--- config.mk ---
export PLATFORM = ihp-sg13g2
export DESIGN_NAME = debug_reg_snapshot
export DESIGN_NICKNAME = d
export VERILOG_FILES = /design/src/rtl/debug_screen_pkg.sv /design/src/rtl/debug_shadow_bank.sv /design/src/rtl/debug_reg_snapshot.sv
export SDC_FILE = /design/constraint.sdc
export NUM_CORES = 2
export LEC_CHECK = 0
export BUFFER_PORTS_ARGS = -buffer_cell sg13g2_buf_4
export CAP_MARGIN = 20
export CORE_UTILIZATION = 35
export DETAILED_ROUTE_END_ITERATION = 7
export HOLD_SLACK_MARGIN = 0.1
export PLACE_DENSITY = 0.51
export SLEW_MARGIN = 20
export SYNTH_ARGS = -nofsm -noshare
export SYNTH_HDL_FRONTEND = slang
export SYNTH_SLANG_ARGS = --single-unit
--- constraint.sdc ---
create_clock -name clk -period 4.5 [get_ports clk]
set_clock_uncertainty 0.05 [all_clocks]
set_input_delay 1.125 -clock clk [delete_from_list [all_inputs] [get_ports clk]]
set_output_delay 1.125 -clock clk [all_outputs]
set_load 0.005 [all_outputs]
--- src/rtl/debug_screen_pkg.sv ---
// Shared constants for the debug-screen register snapshot path: default geometry and
// the snapshot controller state encoding.
package debug_screen_pkg;

  localparam int unsigned REG_NUM_DEF = 32;
  localparam int unsigned ADDR_W_DEF  = 5;
  localparam int unsigned DATA_W_DEF  = 32;

  localparam logic [1:0] IDLE = 2'd0;
  localparam logic [1:0] SCAN = 2'd1;
  localparam logic [1:0] DONE = 2'd2;

endpackage

--- src/rtl/debug_shadow_bank.sv ---
// One shadow bank of debug register words: a synchronous write port and a combinational
// read port. The storage is deliberately not reset; validity is tracked by the controller.
module debug_shadow_bank
  import debug_screen_pkg::*;
#(
  parameter int unsigned REG_NUM = REG_NUM_DEF,
  parameter int unsigned ADDR_W  = ADDR_W_DEF,
  parameter int unsigned DATA_W  = DATA_W_DEF
) (
  input  logic              clk,
  input  logic              we,
  input  logic [ADDR_W-1:0] waddr,
  input  logic [DATA_W-1:0] wdata,
  input  logic [ADDR_W-1:0] raddr,
  output logic [DATA_W-1:0] rdata
);

  logic [DATA_W-1:0] mem [REG_NUM];

  always_ff @(posedge clk) begin
    if (we) begin
      mem[waddr] <= wdata;
    end
  end

  assign rdata = mem[raddr];

endmodule

--- src/rtl/debug_reg_snapshot.sv ---
// Frame-synchronous register snapshot: scans the register file into a back bank once per
// frame and swaps banks on a vsync rising edge so the screen never shows a torn snapshot.
module debug_reg_snapshot
  import debug_screen_pkg::*;
#(
  parameter int unsigned REG_NUM = REG_NUM_DEF,
  parameter int unsigned ADDR_W  = ADDR_W_DEF,
  parameter int unsigned DATA_W  = DATA_W_DEF
) (
  input  logic              clk,
  input  logic              resetn,
  input  logic              vsync,
  input  logic              freeze,
  output logic              rf_req,
  output logic [ADDR_W-1:0] rf_addr,
  input  logic              rf_gnt,
  input  logic [DATA_W-1:0] rf_data,
  input  logic [ADDR_W-1:0] disp_addr,
  output logic [DATA_W-1:0] disp_data,
  output logic              busy,
  output logic              overrun,
  output logic [7:0]        frame_cnt
);

  logic [1:0]        state_q, state_d;
  logic [ADDR_W-1:0] cnt_q, cnt_d;
  logic              front_sel_q, front_sel_d;
  logic              front_valid_q, front_valid_d;
  logic [7:0]        frame_cnt_q, frame_cnt_d;
  logic              overrun_q, overrun_d;
  logic              vsync_q;

  logic frame_ev;
  logic scanning;
  logic last_gnt;
  logic bank_we;
  logic [DATA_W-1:0] rdata0, rdata1;

  assign frame_ev = vsync & ~vsync_q & ~freeze;
  assign scanning = (state_q == SCAN);
  assign last_gnt = scanning & rf_gnt & (cnt_q == ADDR_W'(REG_NUM - 1));
  assign bank_we  = scanning & rf_gnt;

  always_comb begin
    state_d       = state_q;
    cnt_d         = cnt_q;
    front_sel_d   = front_sel_q;
    front_valid_d = front_valid_q;
    frame_cnt_d   = frame_cnt_q;
    overrun_d     = 1'b0;
    case (state_q)
      IDLE: begin
        // Nothing captured yet, so the first frame event only starts a scan.
        if (frame_ev) begin
          state_d = SCAN;
          cnt_d   = '0;
        end
      end
      SCAN: begin
        if (rf_gnt) begin
          cnt_d = cnt_q + 1'b1;
        end
        if (last_gnt) begin
          cnt_d = '0;
          if (frame_ev) begin
            // Scan completes on the event edge: swap and restart immediately.
            front_sel_d   = ~front_sel_q;
            front_valid_d = 1'b1;
            frame_cnt_d   = frame_cnt_q + 8'd1;
            state_d       = SCAN;
          end else begin
            state_d = DONE;
          end
        end else if (frame_ev) begin
          overrun_d = 1'b1;
        end
      end
      DONE: begin
        if (frame_ev) begin
          front_sel_d   = ~front_sel_q;
          front_valid_d = 1'b1;
          frame_cnt_d   = frame_cnt_q + 8'd1;
          state_d       = SCAN;
          cnt_d         = '0;
        end
      end
      default: begin
        state_d = IDLE;
        cnt_d   = '0;
      end
    endcase
  end

  always_ff @(posedge clk or negedge resetn) begin
    if (!resetn) begin
      state_q       <= IDLE;
      cnt_q         <= '0;
      front_sel_q   <= 1'b0;
      front_valid_q <= 1'b0;
      frame_cnt_q   <= 8'd0;
      overrun_q     <= 1'b0;
      vsync_q       <= 1'b0;
    end else begin
      state_q       <= state_d;
      cnt_q         <= cnt_d;
      front_sel_q   <= front_sel_d;
      front_valid_q <= front_valid_d;
      frame_cnt_q   <= frame_cnt_d;
      overrun_q     <= overrun_d;
      vsync_q       <= vsync;
    end
  end

  // The back bank is whichever one is not in front.
  debug_shadow_bank #(
    .REG_NUM (REG_NUM),
    .ADDR_W  (ADDR_W),
    .DATA_W  (DATA_W)
  ) u_bank0 (
    .clk   (clk),
    .we    (bank_we & front_sel_q),
    .waddr (cnt_q),
    .wdata (rf_data),
    .raddr (disp_addr),
    .rdata (rdata0)
  );

  debug_shadow_bank #(
    .REG_NUM (REG_NUM),
    .ADDR_W  (ADDR_W),
    .DATA_W  (DATA_W)
  ) u_bank1 (
    .clk   (clk),
    .we    (bank_we & ~front_sel_q),
    .waddr (cnt_q),
    .wdata (rf_data),
    .raddr (disp_addr),
    .rdata (rdata1)
  );

  assign disp_data = front_valid_q ? (front_sel_q ? rdata1 : rdata0) : '0;
  assign rf_req    = scanning;
  assign rf_addr   = cnt_q;
  assign busy      = scanning;
  assign overrun   = overrun_q;
  assign frame_cnt = frame_cnt_q;

endmodule

--- ihp-sg13g2_excerpts/config.mk ---
# Excerpt of ihp-sg13g2/config.mk
# The design's config.mk overrides what is set with ?=.
export DONT_USE_CELLS += \
sg13g2_lgcp_1 \
sg13g2_sighold \
sg13g2_slgcp_1 \
sg13g2_dfrbp_2
export IO_PLACER_V ?= Metal2
export IO_PLACER_H ?= Metal3
export MIN_ROUTING_LAYER    ?= Metal2
export MAX_ROUTING_LAYER    ?= Metal5
--- ihp-sg13g2_excerpts/tech.lef ---
# Excerpt of ihp-sg13g2/lef/sg13g2_tech.lef
LAYER Metal1
  TYPE ROUTING ;
  DIRECTION HORIZONTAL ;
  PITCH 0.42 ;
  WIDTH 0.16 ;
END Metal1
LAYER Metal2
  TYPE ROUTING ;
  DIRECTION VERTICAL ;
  PITCH 0.48 ;
  WIDTH 0.20 ;
END Metal2
LAYER Metal3
  TYPE ROUTING ;
  DIRECTION HORIZONTAL ;
  PITCH 0.42 ;
  WIDTH 0.20 ;
END Metal3
LAYER Metal4
  TYPE ROUTING ;
  DIRECTION VERTICAL ;
  PITCH 0.48 ;
  WIDTH 0.20 ;
END Metal4
LAYER Metal5
  TYPE ROUTING ;
  DIRECTION HORIZONTAL ;
  PITCH 0.42 ;
  WIDTH 0.20 ;
END Metal5
# Excerpt of ihp-sg13g2/lef/sg13g2_stdcell.lef
SITE CoreSite
  CLASS CORE ;
  SIZE 0.48 BY 3.78 ;
END CoreSite
--- ihp-sg13g2_excerpts/setRC.tcl ---
# Excerpt of ihp-sg13g2/setRC.tcl
# Resistance in kohm and capacitance in pF, per um of wire. Final timing uses extracted values instead.
set_layer_rc -layer Metal2 -resistance 2.53519E-03 -capacitance 1.69121E-04
set_layer_rc -layer Metal3 -resistance 1.54329E-03 -capacitance 1.82832E-04
set_layer_rc -layer Metal4 -resistance 6.31424E-04 -capacitance 1.66454E-04
set_layer_rc -layer Metal5 -resistance 6.84051E-04 -capacitance 8.57431E-05
set_wire_rc -signal -resistance 2.07259E-03 -capacitance 1.73072E-04
set_wire_rc -clock -resistance 2.48603E-03 -capacitance 1.44812E-04
--- ihp-sg13g2_excerpts/cells.lib ---
/* Excerpt of the cell library that the flow read, with its values unchanged. It holds, for a
   selection of cell families, the type with the most total area after synthesis. It also covers
   part of the worst setup path after layout. Some of that path's arcs have their delay table, with
   only the index points near the path's slews and loads. Where several tables fit an arc's edges,
   the slowest sets its delay; tables that set no delay on this path are left out. Other cells,
   attributes and tables are omitted. */
/* ihp-sg13g2/lib/sg13g2_stdcell_typ_1p20V_25C.lib */
library (sg13g2_stdcell_typ_1p20V_25C) {
  delay_model : table_lookup;
  capacitive_load_unit (1,pf);
  leakage_power_unit : "1pW";
  time_unit : "1ns";
  voltage_unit : "1V";
  nom_temperature : 25;
  nom_voltage : 1.2;
  operating_conditions (sg13g2_stdcell_typ_1p20V_25C) {
    process : 1;
    temperature : 25;
    voltage : 1.2;
  }
  lu_table_template (TIMING_DELAY_7x7ds1) {
    variable_1 : input_net_transition;
    variable_2 : total_output_net_capacitance;
  }
  cell (sg13g2_and4_1) {
    area : 14.5152;
    pin (X) {
      direction : "output";
      function : "(A*B*C*D)";
      timing () {
        related_pin : "B";
        timing_sense : positive_unate;
        timing_type : combinational;
        cell_fall (TIMING_DELAY_7x7ds1) {
          index_1 ("0.174, 0.3294");
          index_2 ("0.001, 0.0234");
          values ( \
            "0.131452, 0.191854", \
            "0.167432, 0.231837" \
          );
        }
      }
    }
    pin (A) {
      direction : "input";
      capacitance : 0.00236977;
      rise_capacitance : 0.0023564;
      fall_capacitance : 0.00238314;
    }
    pin (B) {
      direction : "input";
      capacitance : 0.00249579;
      rise_capacitance : 0.00253026;
      fall_capacitance : 0.00246131;
    }
    pin (C) {
      direction : "input";
      capacitance : 0.00249119;
      rise_capacitance : 0.00253497;
      fall_capacitance : 0.00244741;
    }
    pin (D) {
      direction : "input";
      capacitance : 0.00249915;
      rise_capacitance : 0.00255237;
      fall_capacitance : 0.00244592;
    }
  }
  cell (sg13g2_buf_2) {
    area : 9.072;
    pin (X) {
      direction : "output";
      function : "A";
      timing () {
        related_pin : "A";
        timing_sense : positive_unate;
        timing_type : combinational;
        cell_rise (TIMING_DELAY_7x7ds1) {
          index_1 ("0.0186, 0.0966");
          index_2 ("0.0468, 0.078");
          values ( \
            "0.126202, 0.169967", \
            "0.164723, 0.20844" \
          );
        }
      }
    }
    pin (A) {
      direction : "input";
      capacitance : 0.00261926;
      rise_capacitance : 0.002663;
      fall_capacitance : 0.00257552;
    }
  }
  cell (sg13g2_buf_8) {
    area : 23.5872;
    cell_leakage_power : 692.69;
    pin (X) {
      direction : "output";
      function : "A";
      timing () {
        related_pin : "A";
        timing_sense : positive_unate;
        timing_type : combinational;
        cell_rise (TIMING_DELAY_7x7ds1) {
          index_1 ("0.0966, 0.174");
          index_2 ("0.001, 0.1872");
          values ( \
            "0.0936785, 0.167695", \
            "0.118276, 0.194256" \
          );
        }
      }
    }
    pin (A) {
      direction : "input";
      capacitance : 0.00856578;
      rise_capacitance : 0.00870885;
      fall_capacitance : 0.00842272;
    }
  }
  cell (sg13g2_dfrbpq_1) {
    area : 48.9888;
    cell_leakage_power : 510.516;
    pin (Q) {
      direction : "output";
      function : "IQ";
    }
    pin (CLK) {
      direction : "input";
      capacitance : 0.00276968;
      rise_capacitance : 0.00296935;
      fall_capacitance : 0.00253673;
    }
    pin (D) {
      direction : "input";
      capacitance : 0.00141962;
      rise_capacitance : 0.00140953;
      fall_capacitance : 0.00142972;
    }
    pin (RESET_B) {
      direction : "input";
      capacitance : 0.00508666;
      rise_capacitance : 0.00509659;
      fall_capacitance : 0.00507838;
    }
    ff (IQ,IQN) {
      clear : "RESET_B'";
      clocked_on : "CLK";
      next_state : "D";
    }
  }
  cell (sg13g2_mux2_1) {
    area : 18.144;
    cell_leakage_power : 246.339;
    pin (X) {
      direction : "output";
      function : "(!S*A0)+(S*A1)";
      timing () {
        related_pin : "A0";
        timing_sense : positive_unate;
        timing_type : combinational;
        cell_fall (TIMING_DELAY_7x7ds1) {
          index_1 ("0.0186, 0.0966");
          index_2 ("0.001, 0.0234");
          values ( \
            "0.0971854, 0.171616", \
            "0.128783, 0.204304" \
          );
        }
      }
    }
    pin (A0) {
      direction : "input";
      capacitance : 0.00278055;
      rise_capacitance : 0.00282301;
      fall_capacitance : 0.00273808;
    }
    pin (A1) {
      direction : "input";
      capacitance : 0.00288461;
      rise_capacitance : 0.0029269;
      fall_capacitance : 0.00284232;
    }
    pin (S) {
      direction : "input";
      capacitance : 0.00505031;
      rise_capacitance : 0.00509659;
      fall_capacitance : 0.00500403;
    }
  }
  cell (sg13g2_mux4_1) {
    area : 38.1024;
    pin (X) {
      direction : "output";
      function : "(A0*(!S0*!S1))+(A1*(S0*!S1))+(A2*(!S0*S1))+(A3*(S0*S1))";
      timing () {
        related_pin : "S0";
        timing_sense : negative_unate;
        timing_type : combinational;
        when : "(A2 * !A3 * S1)";
        cell_fall (TIMING_DELAY_7x7ds1) {
          index_1 ("0.174, 0.3294, 0.6408");
          index_2 ("0.001, 0.0234, 0.039");
          values ( \
            "0.259685, 0.3404, 0.380296", \
            "0.296848, 0.377372, 0.417106", \
            "0.352369, 0.433161, 0.472763" \
          );
        }
      }
    }
    pin (A0) {
      direction : "input";
      capacitance : 0.0027824;
      rise_capacitance : 0.00282588;
      fall_capacitance : 0.00273892;
    }
    pin (A1) {
      direction : "input";
      capacitance : 0.00275974;
      rise_capacitance : 0.00280055;
      fall_capacitance : 0.00271894;
    }
    pin (A2) {
      direction : "input";
      capacitance : 0.00278105;
      rise_capacitance : 0.0028228;
      fall_capacitance : 0.0027393;
    }
    pin (A3) {
      direction : "input";
      capacitance : 0.00284281;
      rise_capacitance : 0.00288339;
      fall_capacitance : 0.00280222;
    }
    pin (S0) {
      direction : "input";
      capacitance : 0.00824878;
      rise_capacitance : 0.00983066;
      fall_capacitance : 0.0066669;
    }
    pin (S1) {
      direction : "input";
      capacitance : 0.00501805;
      rise_capacitance : 0.0050733;
      fall_capacitance : 0.0049628;
    }
  }
  cell (sg13g2_nand2_1) {
    area : 7.2576;
    pin (Y) {
      direction : "output";
      function : "!(A*B)";
      timing () {
        related_pin : "B";
        timing_sense : negative_unate;
        timing_type : combinational;
        cell_rise (TIMING_DELAY_7x7ds1) {
          index_1 ("0.0966, 0.174");
          index_2 ("0.001, 0.0234, 0.039");
          values ( \
            "0.0522366, 0.133473, 0.178013", \
            "0.0659379, 0.1681, 0.217453" \
          );
        }
      }
    }
    pin (A) {
      direction : "input";
      capacitance : 0.00288593;
      rise_capacitance : 0.00292764;
      fall_capacitance : 0.00284422;
    }
    pin (B) {
      direction : "input";
      capacitance : 0.00297812;
      rise_capacitance : 0.00309603;
      fall_capacitance : 0.0028602;
    }
  }
  cell (sg13g2_nand4_1) {
    area : 10.8864;
    pin (Y) {
      direction : "output";
      function : "!(A*B*C*D)";
      timing () {
        related_pin : "B";
        timing_sense : negative_unate;
        timing_type : combinational;
        cell_fall (TIMING_DELAY_7x7ds1) {
          index_1 ("0.0186, 0.0966");
          index_2 ("0.001, 0.0234");
          values ( \
            "0.0712232, 0.249198", \
            "0.0971045, 0.281225" \
          );
        }
      }
    }
    pin (A) {
      direction : "input";
      capacitance : 0.00287103;
      rise_capacitance : 0.00290247;
      fall_capacitance : 0.00283958;
    }
    pin (B) {
      direction : "input";
      capacitance : 0.00301034;
      rise_capacitance : 0.00310698;
      fall_capacitance : 0.00291369;
    }
    pin (C) {
      direction : "input";
      capacitance : 0.00302907;
      rise_capacitance : 0.00313842;
      fall_capacitance : 0.00291972;
    }
    pin (D) {
      direction : "input";
      capacitance : 0.00299934;
      rise_capacitance : 0.00312127;
      fall_capacitance : 0.00287742;
    }
  }
}
Use of the excerpt's cells after synthesis
{"lib_cell": "dfrbpq_1", "n": 2067, "total_area_um2": 101259.8}
{"lib_cell": "mux2_1", "n": 2115, "total_area_um2": 38374.6}
{"lib_cell": "mux4_1", "n": 560, "total_area_um2": 21337.3}
{"lib_cell": "buf_8", "n": 225, "total_area_um2": 5307.1}
{"lib_cell": "nand2_1", "n": 81, "total_area_um2": 587.9}
{"lib_cell": "buf_2", "n": 47, "total_area_um2": 426.4}
{"lib_cell": "nand4_1", "n": 11, "total_area_um2": 119.8}
{"lib_cell": "and4_1", "n": 3, "total_area_um2": 43.5}
{"lib_cell": "other types (30)", "n": 999, "total_area_um2": 11175.1}
{"lib_cell": "all cells", "n": 6108, "total_area_um2": 178631.5}

Slew, load and delay along the final worst setup path
With extracted wires. A load is pins plus wire; the timer also models wire resistance, so a delay can differ from the table's value at that load.
{"block": "layout_launch", "kind": "input port to output port", "input_arrival_ns": 1.1250}
{"lib_cell": "buf_4", "pins": "A -> X", "edges": "rise -> rise", "input_wire_delay_ns": 0.0000, "input_slew_ns": 0.0001, "fanout": 7, "load_cap_pF": 0.1193, "cell_delay_ns": 0.1482}
{"lib_cell": "buf_8", "pins": "A -> X", "edges": "rise -> rise", "input_wire_delay_ns": 0.0095, "input_slew_ns": 0.1320, "fanout": 6, "load_cap_pF": 0.0692, "cell_delay_ns": 0.1306}
{"lib_cell": "buf_2", "pins": "A -> X", "edges": "rise -> rise", "input_wire_delay_ns": 0.0048, "input_slew_ns": 0.0507, "fanout": 7, "load_cap_pF": 0.0597, "cell_delay_ns": 0.1589}
{"lib_cell": "buf_1", "pins": "A -> X", "edges": "rise -> rise", "input_wire_delay_ns": 0.0030, "input_slew_ns": 0.1278, "fanout": 5, "load_cap_pF": 0.0737, "cell_delay_ns": 0.2972}
{"lib_cell": "mux4_1", "pins": "S0 -> X", "edges": "rise -> fall", "input_wire_delay_ns": 0.0021, "input_slew_ns": 0.3033, "fanout": 1, "load_cap_pF": 0.0147, "cell_delay_ns": 0.3397}
{"lib_cell": "mux2_1", "pins": "A0 -> X", "edges": "fall -> fall", "input_wire_delay_ns": 0.0003, "input_slew_ns": 0.0787, "fanout": 1, "load_cap_pF": 0.0037, "cell_delay_ns": 0.1306}
{"lib_cell": "mux2_1", "pins": "A1 -> X", "edges": "fall -> fall", "input_wire_delay_ns": 0.0000, "input_slew_ns": 0.0377, "fanout": 1, "load_cap_pF": 0.0281, "cell_delay_ns": 0.1904}
{"lib_cell": "nand2_1", "pins": "B -> Y", "edges": "fall -> rise", "input_wire_delay_ns": 0.0013, "input_slew_ns": 0.1040, "fanout": 1, "load_cap_pF": 0.0069, "cell_delay_ns": 0.0754}
{"lib_cell": "nand4_1", "pins": "B -> Y", "edges": "rise -> fall", "input_wire_delay_ns": 0.0001, "input_slew_ns": 0.0551, "fanout": 1, "load_cap_pF": 0.0127, "cell_delay_ns": 0.1775}
{"lib_cell": "and4_1", "pins": "B -> X", "edges": "fall -> fall", "input_wire_delay_ns": 0.0002, "input_slew_ns": 0.2417, "fanout": 1, "load_cap_pF": 0.0218, "cell_delay_ns": 0.2044}
{"lib_cell": "buf_4", "pins": "A -> X", "edges": "fall -> fall", "input_wire_delay_ns": 0.0009, "input_slew_ns": 0.0824, "fanout": 1, "load_cap_pF": 0.0112, "cell_delay_ns": 0.1002}
{"block": "layout_capture", "arrival_time_ns": 3.1006, "required_time_ns": 3.3250, "slack_ns": 0.2244}

==> summary.md <==
The final HPWL from detailed placement was 324000 um. The final reports fail on fanout limit. After the first detailed-routing iteration, the DRC count stood at 2623. The minimum hold slack was 0.230 ns. For the remaining max-slew budget at the tightest pin, the log shows 0.428. The first global-routing pass estimated 594000 um of wire.

In this run the worst path has a maximum fanout of 7. The cell depth of the worst min-delay path was 1. Dividing total power by cell area gives a power density of 261 mW/mm^2. The total number of placement rows is 188, and the maximum number of buffers from clock root to sink is 4. Setup violations remaining at the end of the flow were counted as 0.

The die covers 0.562 sq mm. Counting every sink on the clock net gives 2067. The final period utilization works out to 0.950. The end point of the critical path is disp_data[4].

For the final routed database, the setup TNS stands at 0 ns. The library cells used most frequently in the layout, excluding fill and tap cells, are sg13g2_mux2_1 (2115), sg13g2_dfrbpq_1 (2067), sg13g2_tiehi (2048). Summed over all cells, the static leakage comes to 20.1 uW.

In this run the count of I/O pins placed on the die edge is 90. The sort of element at the start of the critical path is an input port. For the worst-skew pair, the clock arrives at the later sink with an insertion delay of 0.46 ns. The total detailed-routing wirelength was 436000 um; the sequential cell area fraction in the yosys report was 0.567. In the final design database the tool counted 8914 nets. Clock-pin slew was measured on the worst setup and hold paths at 0.02 ns.

Number of max-fanout violations in the final report: 5. The remaining design rule violation count came out at 0. The count of mapped cells out of synthesis came out at 6108. The most common cell after layout, fill and taps aside is sg13g2_mux2_1. For the initial cell density of the core, the log shows 0.352.

The post-route core utilization is 0.410, and the post-CTS repair timing setup buffer count is 0. For this block, the via count after detailed routing is 55497. The pin count of the biggest net entering global routing is 17. The worst path meets setup with 0.224 ns of slack. The total number of yosys warnings is 1. The logs give 1.21 ns for the minimum setup slack among reg-to-reg paths and 7.15 mV for the peak supply drop. The number of I/O port buffers is 89, and the number of standard cells in the layout, taps in and fillers out is 8892. The endpoint of the worst-slack reg-to-reg timing path was u_bank0.mem[7][19]. At the worst endpoint, the required time is 3.32 ns.

In this run the critical register-to-register path is launched from front_sel_q. OpenSTA, run right after detailed placement, puts the worst setup slack at 0.0384 ns. The floorplan die width is 749 um, and the number of buffers inserted during clock tree synthesis is 340.

The layout cell share with drive strength beyond 1 is 0.0896. The critical path in this run is classified as in -> out. For the fill cell instance count of the final layout, the log shows 29040. In this run the cell area of the synthesized design comes to 0.179 sq mm. TritonCTS built the clock tree. The reported max-cap violation count was 0; the initial antenna violation count was 19.

The H-tree generated during clock tree synthesis spans 6 levels. The final routed wire length divided by cell count came out at 49.0 um. The worst path in the final design needs a cycle of 4.28 ns, including I/O delays and setup. The tools report the count of distinct cell types in the synthesized netlist as 38. For this run, the detailed router's first-pass iteration total came to 5.

The logs give 0 for the max-slew violation count and 0 for the final global-route overflow total. The critical path data arrival time is 3.10 ns. Area occupied by registers: 0.101 sq mm. The multi-input combinational cells in the finished layout cover a total of 0.0654 sq mm. Across the placement rows, the number of tap cells is 0. The synthesized design contains 2067 register bits.

Setup repair after global routing left no endpoint under its margin. The run gives 0 as the final-report hold violation count. CTS placed an instance of sg13g2_buf_16 at the clock tree root. The run gives 0.456 as the final RePlAce weighted congestion.

Critical path endpoint category: an output pin. Once placement completed, the tool counted placed cells totaling 8530. The tools report the number of global-route vias before repair as 61160. The core area is 0.507 sq mm. The area growth from synthesis to layout is 16.3%. The die is 749 um tall. Start point of the critical path: disp_addr[2].

The number of cells on the worst reg-to-reg path came out at 7. The min-delay analysis places its worst path in the category reg -> reg. The flow ran to the end, but the final reports show violations. The routed via count divided by cell count was 6.24; the highest clock rate was 234 MHz. The all-layer global routing usage is 0.0970, and the transition time at the pin with the least slew margin is 1.44 ns.

The count of nets left with antenna violations once routing finished came out at 0. The mean cell area of the mapped netlist came out at 29.2 sq um.
-- cells in the mapped netlist, drive strengths merged --
| cell | count | area (sq um) |
|---|---|---|
| a22oi | 43 | 466 |
| nor2 | 105 | 907 |
| nand3 | 36 | 327 |
| nor3 | 15 | 151 |
| mux4 | 560 | 21300 |
| or2 | 6 | 54.4 |
| o21ai | 103 | 934 |
| and4 | 3 | 43.5 |
| xnor2 | 8 | 116 |
| xor2 | 1 | 14.5 |
| buf | 744 | 11900 |
| dfrbpq | 2067 | 101000 |
| a21oi | 50 | 454 |
| and3 | 5 | 63.5 |
| nand2 | 91 | 697 |
| nand2b | 61 | 575 |
| nor4 | 3 | 32.7 |
| inv | 12 | 83.5 |
| nand3b | 1 | 12.7 |
| nand4 | 11 | 120 |
| and2 | 20 | 181 |
| a21o | 3 | 38.1 |
| mux2 | 2115 | 38400 |
| nor2b | 24 | 221 |
| a221oi | 20 | 290 |
| tiehi | 1 | 7.26 |
-- what timing repair did --
item | in CTS | in global routing
endpoints found under the setup margin | 1 | 3
pin swaps | 0 | 2
hold buffers | 0 | 0
gates resized for setup | 1 | 5
-- metrics by stage --
step | cell area [sq um] | total power (uW)
floorplan | 193000 | 35500
global placement | 192000 | 37100
detailed placement | 192000 | 37200
CTS | 208000 | 54300
global route | 208000 | 55700
finish | 208000 | 54200
-- critical path, stage by stage --
cell	delay, ns
sg13g2_buf_4	0.15
sg13g2_buf_8	0.13
sg13g2_buf_2	0.16
sg13g2_buf_1	0.30
sg13g2_mux4_1	0.34
sg13g2_mux2_1	0.13
sg13g2_mux2_1	0.19
sg13g2_nand2_1	0.08
sg13g2_nand4_1	0.18
sg13g2_and4_1	0.20
sg13g2_buf_4	0.10
-- how the worst min path moves through the flow --
stage / startpoint / end
after floorplan: frame_cnt[7] / frame_cnt[7]
after global placement: frame_cnt[7] / frame_cnt[7]
after detailed placement: frame_cnt[7] / frame_cnt[7]
after CTS: frame_cnt[7] / frame_cnt[7]
after global routing: frame_cnt[7] / frame_cnt[7]
final: frame_cnt[7] / frame_cnt[7]
-- cells by family (layout without fill, tap and decap cells) --
kind of cell,count (synthesis),after routing,synth area share
compound gates,219,219,0.0122
xor+xnor,9,9,0.000731
buf+inv,756,1481,0.0669
flops,2067,2067,0.567
mux,2675,2675,0.334
other cells,1,2060,0.0000406
simple gates,381,381,0.0190
-- metal layers --
metal / track usage / wire length [um]
Metal5: 0.000274 / 74
Metal4: 0.00122 / 6210
Metal3: 0.172 / 211000
Metal2: 0.218 / 219000
-- where the power goes --
group | internal [uW] | switching (uW)
Clock | 11300 | 5920
Combinational | 3480 | 2230
Sequential | 30000 | 1270
Total | 44800 | 9420
-- sequential cells by signal, summed over array words and instances (netlist names) --
name	count
u_bank0.mem	1024
u_bank1.mem	1024
frame_cnt	8
rf_addr	5
state_q	2
front_sel_q	1
front_valid_q	1
overrun	1
vsync_q	1
-- layout make-up --
cell class,instances,share of cell area
Timing Repair Buffer,1119,0.0489
Clock buffer,350,0.0764
Antenna cell,12,0.000314
Sequential cell,2067,0.487
Multi-Input combinational cell,3284,0.315
Inverter,12,0.000419
Tie cell,2048,0.0715
Note: power is estimated with default switching activity, not from simulation.
